**config.mk**
```make
export PLATFORM = ihp-sg13g2
export DESIGN_NAME = depth_slicer
export DESIGN_NICKNAME = d
export VERILOG_FILES = /design/src/rtl/depth_slicer.sv
export SDC_FILE = /design/constraint.sdc
export NUM_CORES = 1
export LEC_CHECK = 0
export BUFFER_PORTS_ARGS = -buffer_cell sg13g2_buf_4
export CAP_MARGIN = 40
export CORE_UTILIZATION = 55
export CTS_CLUSTER_SIZE = 6
export DETAILED_ROUTE_END_ITERATION = 12
export GPL_TIMING_DRIVEN = 0
export PLACE_DENSITY = 0.76
export SYNTH_ARGS = -nofsm -noshare
export SYNTH_HDL_FRONTEND = slang
export SYNTH_SLANG_ARGS = --single-unit
export TNS_END_PERCENT = 20
```
**constraint.sdc**
```tcl
create_clock -name i_CLK -period 3.87 [get_ports i_CLK]
set_input_delay 0.5805 -clock i_CLK [delete_from_list [all_inputs] [get_ports i_CLK]]
set_output_delay 0.5805 -clock i_CLK [all_outputs]
set_load 0.01 [all_outputs]
```
**src/rtl/depth_slicer.sv**
```systemverilog
// depth_slicer: tags each depth pixel with its threshold layer and counts pixels per layer per frame; DEPTH_SLICER_INVALID_EN makes depth 0 an uncounted invalid pixel
module depth_slicer #(
    parameter int p_depth_bit = 8,
    parameter int p_th_num    = 4,
    parameter int p_lbl_bit   = 3,
    parameter int p_dim_bit   = 10,
    parameter int p_cnt_bit   = 20
) (
    input  logic                                i_CLK,
    input  logic                                i_RST,
    input  logic [p_dim_bit-1:0]                i_WIDTH,
    input  logic [p_dim_bit-1:0]                i_HEIGHT,
    input  logic                                i_FRAME_START,
    input  logic                                i_TH_VALID,
    output logic                                o_TH_READY,
    input  logic [p_th_num*p_depth_bit-1:0]     i_HISTO_TH,
    input  logic                                i_DEPTH_VALID,
    output logic                                o_DEPTH_READY,
    input  logic [p_depth_bit-1:0]              i_DEPTH,
    output logic                                o_LABEL_VALID,
    input  logic                                i_LABEL_READY,
    output logic [p_lbl_bit-1:0]                o_LABEL,
    output logic [p_depth_bit-1:0]              o_DEPTH,
    output logic                                o_LAYER_CNT_VALID,
    output logic [(p_th_num+1)*p_cnt_bit-1:0]   o_LAYER_CNT,
`ifdef DEPTH_SLICER_INVALID_EN
    output logic [p_cnt_bit-1:0]                o_INVALID_CNT,
`endif
    output logic                                o_FRAME_DONE
);
    typedef enum logic [2:0] {IDLE, WAIT_TH, SLICE, DRAIN, DONE} state_t;
    state_t st, nxt;
    logic [p_dim_bit-1:0] w_r, h_r;
    logic [2*p_dim_bit-1:0] total, pix_idx;
    logic [p_th_num*p_depth_bit-1:0] th_r;
    logic [p_cnt_bit-1:0] cnt [p_th_num+1];
    logic [p_lbl_bit-1:0] lbl_n;
    logic th_hs, accept, last, out_free;

    assign total    = {{p_dim_bit{1'b0}}, w_r} * {{p_dim_bit{1'b0}}, h_r};
    assign th_hs    = o_TH_READY & i_TH_VALID;
    assign accept   = o_DEPTH_READY & i_DEPTH_VALID & ~i_FRAME_START;
    assign last     = pix_idx == total - (2*p_dim_bit)'(1);
    assign out_free = ~o_LABEL_VALID | i_LABEL_READY;

    always_comb begin
        lbl_n = '0;
        for (int k = 0; k < p_th_num; k++)
            lbl_n = lbl_n + p_lbl_bit'(i_DEPTH >= th_r[k*p_depth_bit +: p_depth_bit]);
`ifdef DEPTH_SLICER_INVALID_EN
        if (i_DEPTH == '0) lbl_n = '1;
`endif
    end

    always_ff @(posedge i_CLK) st <= i_RST ? IDLE : nxt;

    // a frame start from any state aborts whatever frame is in flight
    always_comb begin
        nxt = st;
        if (i_FRAME_START) nxt = WAIT_TH;
        else
            case (st)
                WAIT_TH: if (th_hs) nxt = total == '0 ? DONE : SLICE;
                SLICE:   if (accept && last) nxt = DRAIN;
                DRAIN:   if (out_free) nxt = DONE;
                default: nxt = IDLE;
            endcase
    end

    always_comb begin
        o_TH_READY    = st == WAIT_TH;
        o_DEPTH_READY = st == SLICE && out_free;
        o_FRAME_DONE  = st == DONE;
    end

    always_ff @(posedge i_CLK) begin
        if (i_RST) begin
            w_r               <= '0;
            h_r               <= '0;
            th_r              <= '0;
            pix_idx           <= '0;
            o_LABEL_VALID     <= 1'b0;
            o_LABEL           <= '0;
            o_DEPTH           <= '0;
            o_LAYER_CNT_VALID <= 1'b0;
        end else begin
            if (i_FRAME_START) begin
                w_r               <= i_WIDTH;
                h_r               <= i_HEIGHT;
                pix_idx           <= '0;
                o_LAYER_CNT_VALID <= 1'b0;
            end else if (nxt == DONE) o_LAYER_CNT_VALID <= 1'b1;
            if (th_hs) th_r <= i_HISTO_TH;
            if (accept) pix_idx <= pix_idx + (2*p_dim_bit)'(1);
            if (i_FRAME_START) o_LABEL_VALID <= 1'b0;
            else if (accept) begin
                o_LABEL_VALID <= 1'b1;
                o_LABEL       <= lbl_n;
                o_DEPTH       <= i_DEPTH;
            end else if (i_LABEL_READY) o_LABEL_VALID <= 1'b0;
        end
    end

    // invalid labels are all-ones, above every layer index, so they never hit a layer counter
    always_ff @(posedge i_CLK)
        for (int j = 0; j <= p_th_num; j++)
            if (i_RST || i_FRAME_START) cnt[j] <= '0;
            else if (accept && int'(lbl_n) == j && cnt[j] != '1) cnt[j] <= cnt[j] + p_cnt_bit'(1);

`ifdef DEPTH_SLICER_INVALID_EN
    always_ff @(posedge i_CLK)
        if (i_RST || i_FRAME_START) o_INVALID_CNT <= '0;
        else if (accept && i_DEPTH == '0 && o_INVALID_CNT != '1) o_INVALID_CNT <= o_INVALID_CNT + p_cnt_bit'(1);
`endif

    for (genvar j = 0; j <= p_th_num; j++) begin : g_cnt
        assign o_LAYER_CNT[j*p_cnt_bit +: p_cnt_bit] = cnt[j];
    end
endmodule

```
# After elaboration in Yosys (flattened, before gate mapping)
# Memories as Yosys holds them, arrays and structs flattened.
# Index checks and enable logic that the tools add are counted.
[totals] memories=1 output_inout_bits=116 regBits=88 in_bits=66 mem_bits_rw=100 elab_cells=102
[memory_table] name="cnt" depth=5 width=20 rd=5 rd_ports_with_merged_regs=0 write_ports=5 line_no="36" text="logic [p_cnt_bit-1:0] cnt [p_th_num+1];"
[op_classes] multipliers=1 reduce_logical=19 magnitude_cmp=4 n_addsub=10 bitwise_logic=11 n_eq_ne=15 mux=32
[ops] op="two-way mux 20 bit" count=7
[ops] op="adder 20 x 1 -> 20 bit (second input constant)" count=6
[ops] op="inequality test 20 bit (second input constant)" count=5
[ops] op=">= comparator 8 bit" count=4
[ops] op="== test 20 bit" count=1
[ops] op="zero test 20 bit" count=1
[ops] op="multiplier 10 x 10 -> 20 bit" count=1
[ops] op="subtractor 20 x 1 -> 20 bit (second input constant)" count=1
[ops] op="two-way mux 1 bit" count=19
[ops] op="== test 3 bit (second input constant)" count=5
[ops] op="two-way mux 3 bit" count=5
[ops] op="logical AND 1 bit" count=12
[ops] op="== test 3 x 2 -> 1 bit (second input constant)" count=3
[ops] op="one-hot mux 3 bit (3 select lines)" count=1
[ops] op="OR 1 bit" count=6
[ops] op="nonzero test 2 bit" count=2
[ops] op="adder 2 x 1 -> 3 bit" count=1
[ops] op="adder 3 x 1 -> 3 bit" count=1
[ops] op="AND 1 bit" count=3
[ops] op="== test 3 x 1 -> 1 bit (second input constant)" count=1
[ops] op="zero test 3 bit" count=1
[ops] op="adder 1 x 1 -> 2 bit" count=1
[ops] op="inverter 1 bit" count=2
[ops] op="AND reduction 2 bit" count=1
[ops] op="2 further kinds" count=2

# Depth between registers and ports, before layout
# Gate-level depths: netlist of the first run.
[depth] ltp_word=11 ltp_mapped=29

# Worst setup path before layout of the first run
# OpenSTA, ideal clock, no wires.
[synth_path] path_type="register to register" start="reg w_r[3]" end="reg st[0]" path_slack_ps=461 t_arrival_ps=3280 required_ps=3741 stages_incl_launch_ff=28 path_cell_list="dfrbpq_1 buf_16 nand2_1 xnor2_1 xnor2_1 buf_2 mux2_1 a221oi_1 buf_2 nor3_1 nor4_2 mux2_1 buf_1 a221oi_1 buf_1 nand2b_1 and4_1 buf_1 o21ai_1 buf_2 a221oi_1 nand2b_1 buf_4 mux2_1 a22oi_1 xor2_1 nand4_1 o21ai_1"
[synth_between] elab_chain_len=7
[synth_rtl] item="start: declaration" line_no="33" text="logic [p_dim_bit-1:0] w_r, h_r;"
[synth_rtl] item="start signal: assignment" line_no="88" text="w_r <= i_WIDTH;"
[synth_rtl] item="multiplier 10 x 10 -> 20 bit" line_no="40" text="assign total = {{p_dim_bit{1'b0}}, w_r} * {{p_dim_bit{1'b0}}, h_r};"
[synth_rtl] item="subtractor 20 x 1 -> 20 bit" line_no="43" text="assign last = pix_idx == total - (2*p_dim_bit)'(1);"
[synth_rtl] item="== test 20 bit" line_no="43"
[synth_rtl] item="logical AND 1 bit" line_no="64" text="SLICE: if (accept && last) nxt = DRAIN;"
[synth_rtl] item="two-way mux 3 bit" line_no="64"
[synth_rtl] item="one-hot mux 3 bit (3 select lines)" line_no="62" text="case (st)"
[synth_rtl] item="two-way mux 3 bit" line_no="60" text="if (i_FRAME_START) nxt = WAIT_TH;"
[synth_rtl] item="end signal: assignment" line_no="55" text="always_ff @(posedge i_CLK) st <= i_RST ? IDLE : nxt;"
[synth_rtl] item="end: declaration" line_no="32" text="state_t st, nxt;"
# No other way between the ends.
# A chain may end at the register's enable or synchronous reset.

# Final worst setup path of the first run
[layout_path] start="reg h_r[6]" end="reg st[0]"
[layout_between] elab_chain_len=7
[layout_rtl] item="start: declaration" line_no="33"
[layout_rtl] item="start signal: assignment" line_no="89" text="h_r <= i_HEIGHT;"
[layout_rtl] item="multiplier 10 x 10 -> 20 bit" line_no="40"
[layout_rtl] item="subtractor 20 x 1 -> 20 bit" line_no="43"
[layout_rtl] item="== test 20 bit" line_no="43"
[layout_rtl] item="logical AND 1 bit" line_no="64"
[layout_rtl] item="two-way mux 3 bit" line_no="64"
[layout_rtl] item="one-hot mux 3 bit (3 select lines)" line_no="62"
[layout_rtl] item="two-way mux 3 bit" line_no="60"
# No other way between the ends.

==> impl_metrics.env, run 1 <==
export IMPL_critPathRequiredTime_ns=4.10
export IMPL_power_switching_uw=998
export IMPL_cts_tree="built"
export IMPL_sw_frac_of_total_pct=19.3
export IMPL_area_delta_synth_final_pct=25.9
export IMPL_layout_drive_gt1_share_pct=14.7
export IMPL_cts_root_buf="buf_8"
export IMPL_syn_cell_area_um2=28300
export IMPL_postCtsHoldBufs=0
export IMPL_grt_ovfl_total=0
export IMPL_grt_pass1_vias=15418
export IMPL_yosysMostFrequentCell="nand2_1"
export IMPL_floorplan_initialDensity_pct=56.0
export IMPL_period_share_pct=99.0
export IMPL_fp_dieW_um=262
export IMPL_fmax_mhz=261
export IMPL_hp_class="reg2reg"
export IMPL_cp_start_kind="flop"
export IMPL_coreArea_um2=50400
export IMPL_detail_route_antenna_nets=0
export IMPL_rows=59
export IMPL_num_antenna_cells=0
export IMPL_synth_top_area_share_pct=32.6
export IMPL_routabilityCongestion=0.558
export IMPL_yosysTopAreaCell="dfrbpq_1"
export IMPL_drtIter0Drc=1196
export IMPL_slowest_stage="dfrbpq_1"
export IMPL_slowest_delay_ns=0.19
export IMPL_die_area_um2=68500
export IMPL_tap_cells=0
export IMPL_insertion_delay_ns=0.37
export IMPL_whs_endpoint="th_r[2]$_SDFFE_PP0P_"
export IMPL_rsz0062_at_grt="yes"
export IMPL_synth_seq_area_share_pct=32.6
export IMPL_critPathKind="reg2reg"
export IMPL_whs_path_depth=2
export IMPL_fp_dieH_um=262
export IMPL_grt_start_max_net_pins=17
export IMPL_clkTransAtPathRegs_ns=0.03
export IMPL_r2r_slack_ns=0.04
export IMPL_rr_worst_depth=31
export IMPL_hpwl_um=50200
export IMPL_internal_power_uw=4180
export IMPL_place_worst_setup_slack_ns=-0.411
export IMPL_dr_total_vias=16276
export IMPL_netlist_top_cells_area="dfrbpq_1 (33%), o21ai_1 (9.4%), nand2_1 (8.2%)"
export IMPL_powerDensity_nw_per_um2=145
export IMPL_clock_path_buffers=3
export IMPL_drt_total_wl_um=64400
export IMPL_slew_viol_final=0
export IMPL_grtUsageTotal_pct=12.0
export IMPL_yosys_warnings=1
export IMPL_power_uw=5180
export IMPL_clock_sinks=188
export IMPL_p_leak_uw=1.16
export IMPL_drc=0
export IMPL_synth_distinct_cells=36
export IMPL_cts_buffers=49
export IMPL_layout_nets=2834
export IMPL_wire_per_inst_um=23.2
export IMPL_worst_ep_arrival_time_ns=4.06
export IMPL_max_slew_margin_rel_pct=88.9
export IMPL_crit_path_frequent_cell="buf_2"
export IMPL_violations="max-fanout violations"
export IMPL_synthTopCellsByCount="nand2_1 (320), o21ai_1 (294), dfrbpq_1 (188)"
export IMPL_hold_viol=0
export IMPL_drv_fanout=1
export IMPL_ys_flop_type="dfrbpq_1"
export IMPL_hp_start="th_r[2]$_SDFFE_PP0P_"
export IMPL_worstMarginPinSlew_ns=0.279
export IMPL_pwr_share_comb_pct=12.2
export IMPL_finalCriticalPeriod_ns=3.83
export IMPL_first_pass_iters=7
export IMPL_power_frac_clock_pct=36.2
export IMPL_io_buffers=174
export IMPL_h_tree_depth=5
export IMPL_grt_pass1_wl_um=99600
export IMPL_antenna_found_initial=0
export IMPL_setup_viol=0
export IMPL_outcome="finished, violations left"
export IMPL_hold_ws_ns=0.299
export IMPL_avgSynthCellArea_um2=12.9
export IMPL_seqPwrFrac_pct=51.6
export IMPL_fin_skew_ns=0.0179
export IMPL_drv_cap=0
export IMPL_ir_worst_vdd_v=0.00460
export IMPL_synth_seq_cells=188
export IMPL_end_kind="flop"
export IMPL_n_fill_cell=2514
export IMPL_cp_max_fo=8
export IMPL_r2r_end="st[0]$_SDFF_PP0_"
export IMPL_syn_inst=2192
export IMPL_r2r_start="h_r[6]$_SDFFE_PP0P_"
export IMPL_ioPinCount=182
export IMPL_setup_slack_ns=0.0380
export IMPL_viasPerCell=5.88
[critical path: cells and delay by family, from the launching register on]
| kind | cells | cell delay (ns) |
|---|---|---|
| xor gates and xnor gates | 6 | 0.71 |
| AOI/OAI and AO/OA | 5 | 0.52 |
| muxes | 3 | 0.42 |
| and+or+nand+nor | 5 | 0.61 |
| DFF | 1 | 0.19 |
| buffers and inverters | 12 | 1.24 |
[stage by stage]
step	TNS, ns	area, um^2	std cells	util (%)
3_3_place_gp	-0.0752	32100	2553	63.7
3_5_place_dp	-1.61	32800	2642	65.0
5_1_grt	-0.766	35600	2770	70.6
4_1_cts	0	34700	2727	68.9
6_report	0	35600	2770	70.6
2_1_floorplan	0	29600	2379	-
[metal layers]
metal / up-vias / routed length, um / GRT usage [%]
Metal5: - / 120 / 0
Metal4: 19 / 3940 / 0.202
Metal3: 678 / 27000 / 18.4
Metal2: 7198 / 33300 / 30.6
Metal1: 8381 / - / -
[final cells by class]
cell class	instances	area, um^2	share of cell area [%]
sequential	188	9220	25.9
buffer	236	2310	6.49
clock buffer	49	1500	4.23
clock inverter	4	21.8	0.0612
multi-input combinational	1688	16500	46.4
tie	188	1360	3.83
timing repair buffer	344	4240	11.9
inverter	73	397	1.12
[how the worst max path moves through the flow]
stage / to / slack (ns) / depth (start not counted) / startpoint
after floorplan: st[0]$_SDFF_PP0_ / 0.46 / 27 / w_r[3]$_SDFFE_PP0P_
final: st[0]$_SDFF_PP0_ / 0.04 / 31 / h_r[6]$_SDFFE_PP0P_
after global routing: st[0]$_SDFF_PP0_ / -0.30 / 30 / h_r[6]$_SDFFE_PP0P_
after detailed placement: st[0]$_SDFF_PP0_ / -0.41 / 30 / h_r[6]$_SDFFE_PP0P_
after global placement: st[0]$_SDFF_PP0_ / -0.08 / 25 / w_r[3]$_SDFFE_PP0P_
after CTS: st[0]$_SDFF_PP0_ / 0.0005 / 28 / h_r[5]$_SDFFE_PP0P_
[cells by family (layout without fill, tap and decap cells)]
| logic type | Yosys count | after routing | synth area share (%) |
|---|---|---|---|
| other | 1 | 188 | 0.0257 |
| AND/OR/NAND/NOR | 931 | 931 | 28.0 |
| buffers and inverters | 315 | 706 | 9.30 |
| XOR/XNOR | 205 | 205 | 10.5 |
| AO/OA/AOI/OAI | 530 | 530 | 18.2 |
| flip-flops | 188 | 188 | 32.6 |
| multiplexers | 22 | 22 | 1.41 |
[registers in the layout, indices dropped and copies added (netlist names)]
register           flops
th_r                  32
o_DEPTH                8
cnt                  100
w_r                   10
o_LAYER_CNT_VALID      1
st                     3
h_r                   10
o_LABEL_VALID          1
pix_idx               20
o_LABEL                3
[cell usage in the layout, fill, tap and decap left out, drive strengths merged]
cell	synthesis	layout
or4	3	3
nand3b	14	14
a22oi	40	40
nor2	177	177
or3	9	9
a21o	33	33
and3	19	19
or2	29	29
mux2	22	22
nor4	7	7
xnor2	143	143
and2	83	83
o21ai	294	294
xor2	62	62
a21oi	140	140
nand4	43	43
nor3	29	29
buf	242	629
nor2b	28	28
dfrbpq	188	188
nand2b	85	85
nand2	324	324
tiehi	1	188
a221oi	23	23
inv	73	77
nand3	69	69
and4	12	12
[power by group through the flow]
stage	logic, uW	clock network [uW]	registers [uW]
floorplan	390	0	2690
global placement	509	0	2690
detailed placement	544	0	2690
CTS	576	1900	2670
global route	688	1990	2670
finish	631	1880	2670
[repair_timing]
action | in CTS | in global routing
setup endpoints to repair | 4 | 29
gates resized for setup | 55 | 88
pin swaps | 18 | 60
setup buffers | 33 | 48
No activity file was read; power rests on OpenSTA's default activity.
==> inputs of run 2 (changes only) <==
- CORE_UTILIZATION: 55 -> 61
- PLACE_DENSITY: 0.76 -> 0.83
==> impl_metrics.env, run 2 (synthesized netlist as in run 1, its figures left out) <==
export IMPL_dr_total_vias=17069
export IMPL_largest_reg_flops=100
export IMPL_cts_tree="built"
export IMPL_seqPwrFrac_pct=51.4
export IMPL_period_share_pct=101
export IMPL_outcome="finished, violations left"
export IMPL_layout_drive_gt1_share_pct=15.3
export IMPL_rsz0062_at_grt="yes"
export IMPL_area_delta_synth_final_pct=27.5
export IMPL_placed_area_um2=32800
export IMPL_multi_input_area_um2=16600
export IMPL_pwr_share_comb_pct=12.8
export IMPL_wire_per_inst_um=24.2
export IMPL_drc=0
export IMPL_fin_skew_ns=0.0185
export IMPL_setup_slack_ns=-0.0374
export IMPL_end_kind="flop"
export IMPL_die_area_um2=62600
export IMPL_critPathKind="reg2reg"
export IMPL_grt_ovfl_total=0
export IMPL_cts_root_buf="buf_8"
export IMPL_insertion_delay_ns=0.38
export IMPL_power_frac_clock_pct=35.8
export IMPL_drt_total_wl_um=67800
export IMPL_ir_worst_vdd_v=0.00342
export IMPL_finalSetupTns_ns=-0.0374
export IMPL_slowest_stage="a221oi_1"
export IMPL_cp_max_fo=4
export IMPL_powerDensity_nw_per_um2=144
export IMPL_power_switching_uw=1010
export IMPL_setup_viol=1
export IMPL_grt_start_max_net_pins=17
export IMPL_fp_dieH_um=250
export IMPL_sw_frac_of_total_pct=19.3
export IMPL_grt_pass1_vias=15396
export IMPL_layout_common_cells="nand2_1 (304), o21ai_1 (294), buf_1 (286), buf_4 (200), tiehi (188)"
export IMPL_worst_ep_arrival_time_ns=4.14
export IMPL_fp_dieW_um=250
export IMPL_drv_cap=0
export IMPL_h_tree_depth=5
export IMPL_slowest_delay_ns=0.26
export IMPL_ioPinCount=182
export IMPL_p_leak_uw=0.857
export IMPL_cts_buffers=49
export IMPL_grtUsageTotal_pct=13.2
export IMPL_slew_viol_final=0
export IMPL_register_area_um2=9220
export IMPL_dpl_cell_count=2642
export IMPL_io_buffers=174
export IMPL_cp_start_kind="flop"
export IMPL_hold_viol=0
export IMPL_layout_nets=2864
export IMPL_hp_class="reg2reg"
export IMPL_violations="max-fanout violations, negative setup slack"
export IMPL_rows=56
export IMPL_max_slew_margin_rel_pct=88.6
export IMPL_num_antenna_cells=0
export IMPL_internal_power_uw=4190
export IMPL_viasPerCell=6.10
export IMPL_detail_route_antenna_nets=0
export IMPL_tap_cells=0
export IMPL_routabilityCongestion=0.549
export IMPL_finalNonFillerCells=2800
export IMPL_clock_sinks=188
export IMPL_drtIter0Drc=1265
export IMPL_finalCriticalPeriod_ns=3.91
export IMPL_fin_area_um2=36000
export IMPL_fmax_mhz=256
export IMPL_reg_top3="cnt x100, th_r x32, pix_idx x20"
export IMPL_worstMarginPinSlew_ns=0.285
export IMPL_regMostFlops="cnt"
export IMPL_final_common_cell="nand2_1"
export IMPL_floorplan_initialDensity_pct=62.2
export IMPL_coreArea_um2=45400
export IMPL_crit_path_frequent_cell="xor2_1"
export IMPL_drv_fanout=1
export IMPL_critPathRequiredTime_ns=4.10
export IMPL_place_worst_setup_slack_ns=-0.343
export IMPL_power_uw=5200
export IMPL_first_pass_iters=5
export IMPL_clock_path_buffers=3
export IMPL_grt_pass1_wl_um=99200
export IMPL_clkTransAtPathRegs_ns=0.03
export IMPL_n_fill_cell=1963
export IMPL_antenna_found_initial=0
export IMPL_hpwl_um=50400
==> run 2: through the flow <==
stage	hold WS [ns]	utilization [%]
floorplan	0.276	-
CTS	0.302	76.3
detailed placement	0.294	72.2
global route	0.313	79.3
finish	0.297	79.3
global placement	0.286	70.8
==> run 2: timing repair <==
item,CTS,global route
pin swaps,17,97
setup buffers,27,89
hold buffers,0,0
setup endpoints to repair,4,6
gates resized for setup,44,140
==> run 2: final cells by class <==
cell class,count,share of cell area [%]
plain buffers,231,6.40
clock buffers,49,4.17
clock inverters,4,0.0604
inverters,73,1.10
multi-input cells,1688,46.0
flip-flops and latches,188,25.6
tie cells,188,3.79
repair buffers,379,12.9
==> run 2: power groups by stage <==
stage	clock network [uW]	registers, uW	logic (uW)
finish	1860	2670	664
floorplan	0	2690	390
detailed placement	0	2690	542
global placement	0	2690	504
global route	1970	2670	716
CTS	1880	2670	564
==> run 2: final timing paths <==
| kind | start | end | depth (start not counted) | slack (ns) |
|---|---|---|---|---|
| setup / recovery | h_r[9]$_SDFFE_PP0P_ | st[0]$_SDFF_PP0_ | 25 | -0.04 |
| hold / removal | th_r[16]$_SDFFE_PP0P_ | th_r[16]$_SDFFE_PP0P_ | 2 | 0.30 |
| setup reg to reg | h_r[9]$_SDFFE_PP0P_ | st[0]$_SDFF_PP0_ | 25 | -0.04 |
| hold reg to reg | th_r[16]$_SDFFE_PP0P_ | th_r[16]$_SDFFE_PP0P_ | 2 | 0.30 |
==> run 2: worst max-delay path: cells and delay by family, from the launching register on <==
kind / cells / cell delay, ns
AOI/OAI and AO/OA: 8 / 1.18
xor gates and xnor gates: 4 / 0.74
buffers and inverters: 6 / 0.64
DFF: 1 / 0.19
and+or+nand+nor: 7 / 1.01
==> run 2: per-layer routing <==
metal | wire (um) | global-route usage [%] | part of all wire [%] | vias to the layer above
Metal4 | 5220 | 0.507 | 7.7 | 30
Metal5 | 149 | 0 | 0.22 | -
Metal2 | 34600 | 33.6 | 51 | 7704
Metal3 | 27800 | 20.0 | 41 | 887
Metal1 | - | - | - | 8448
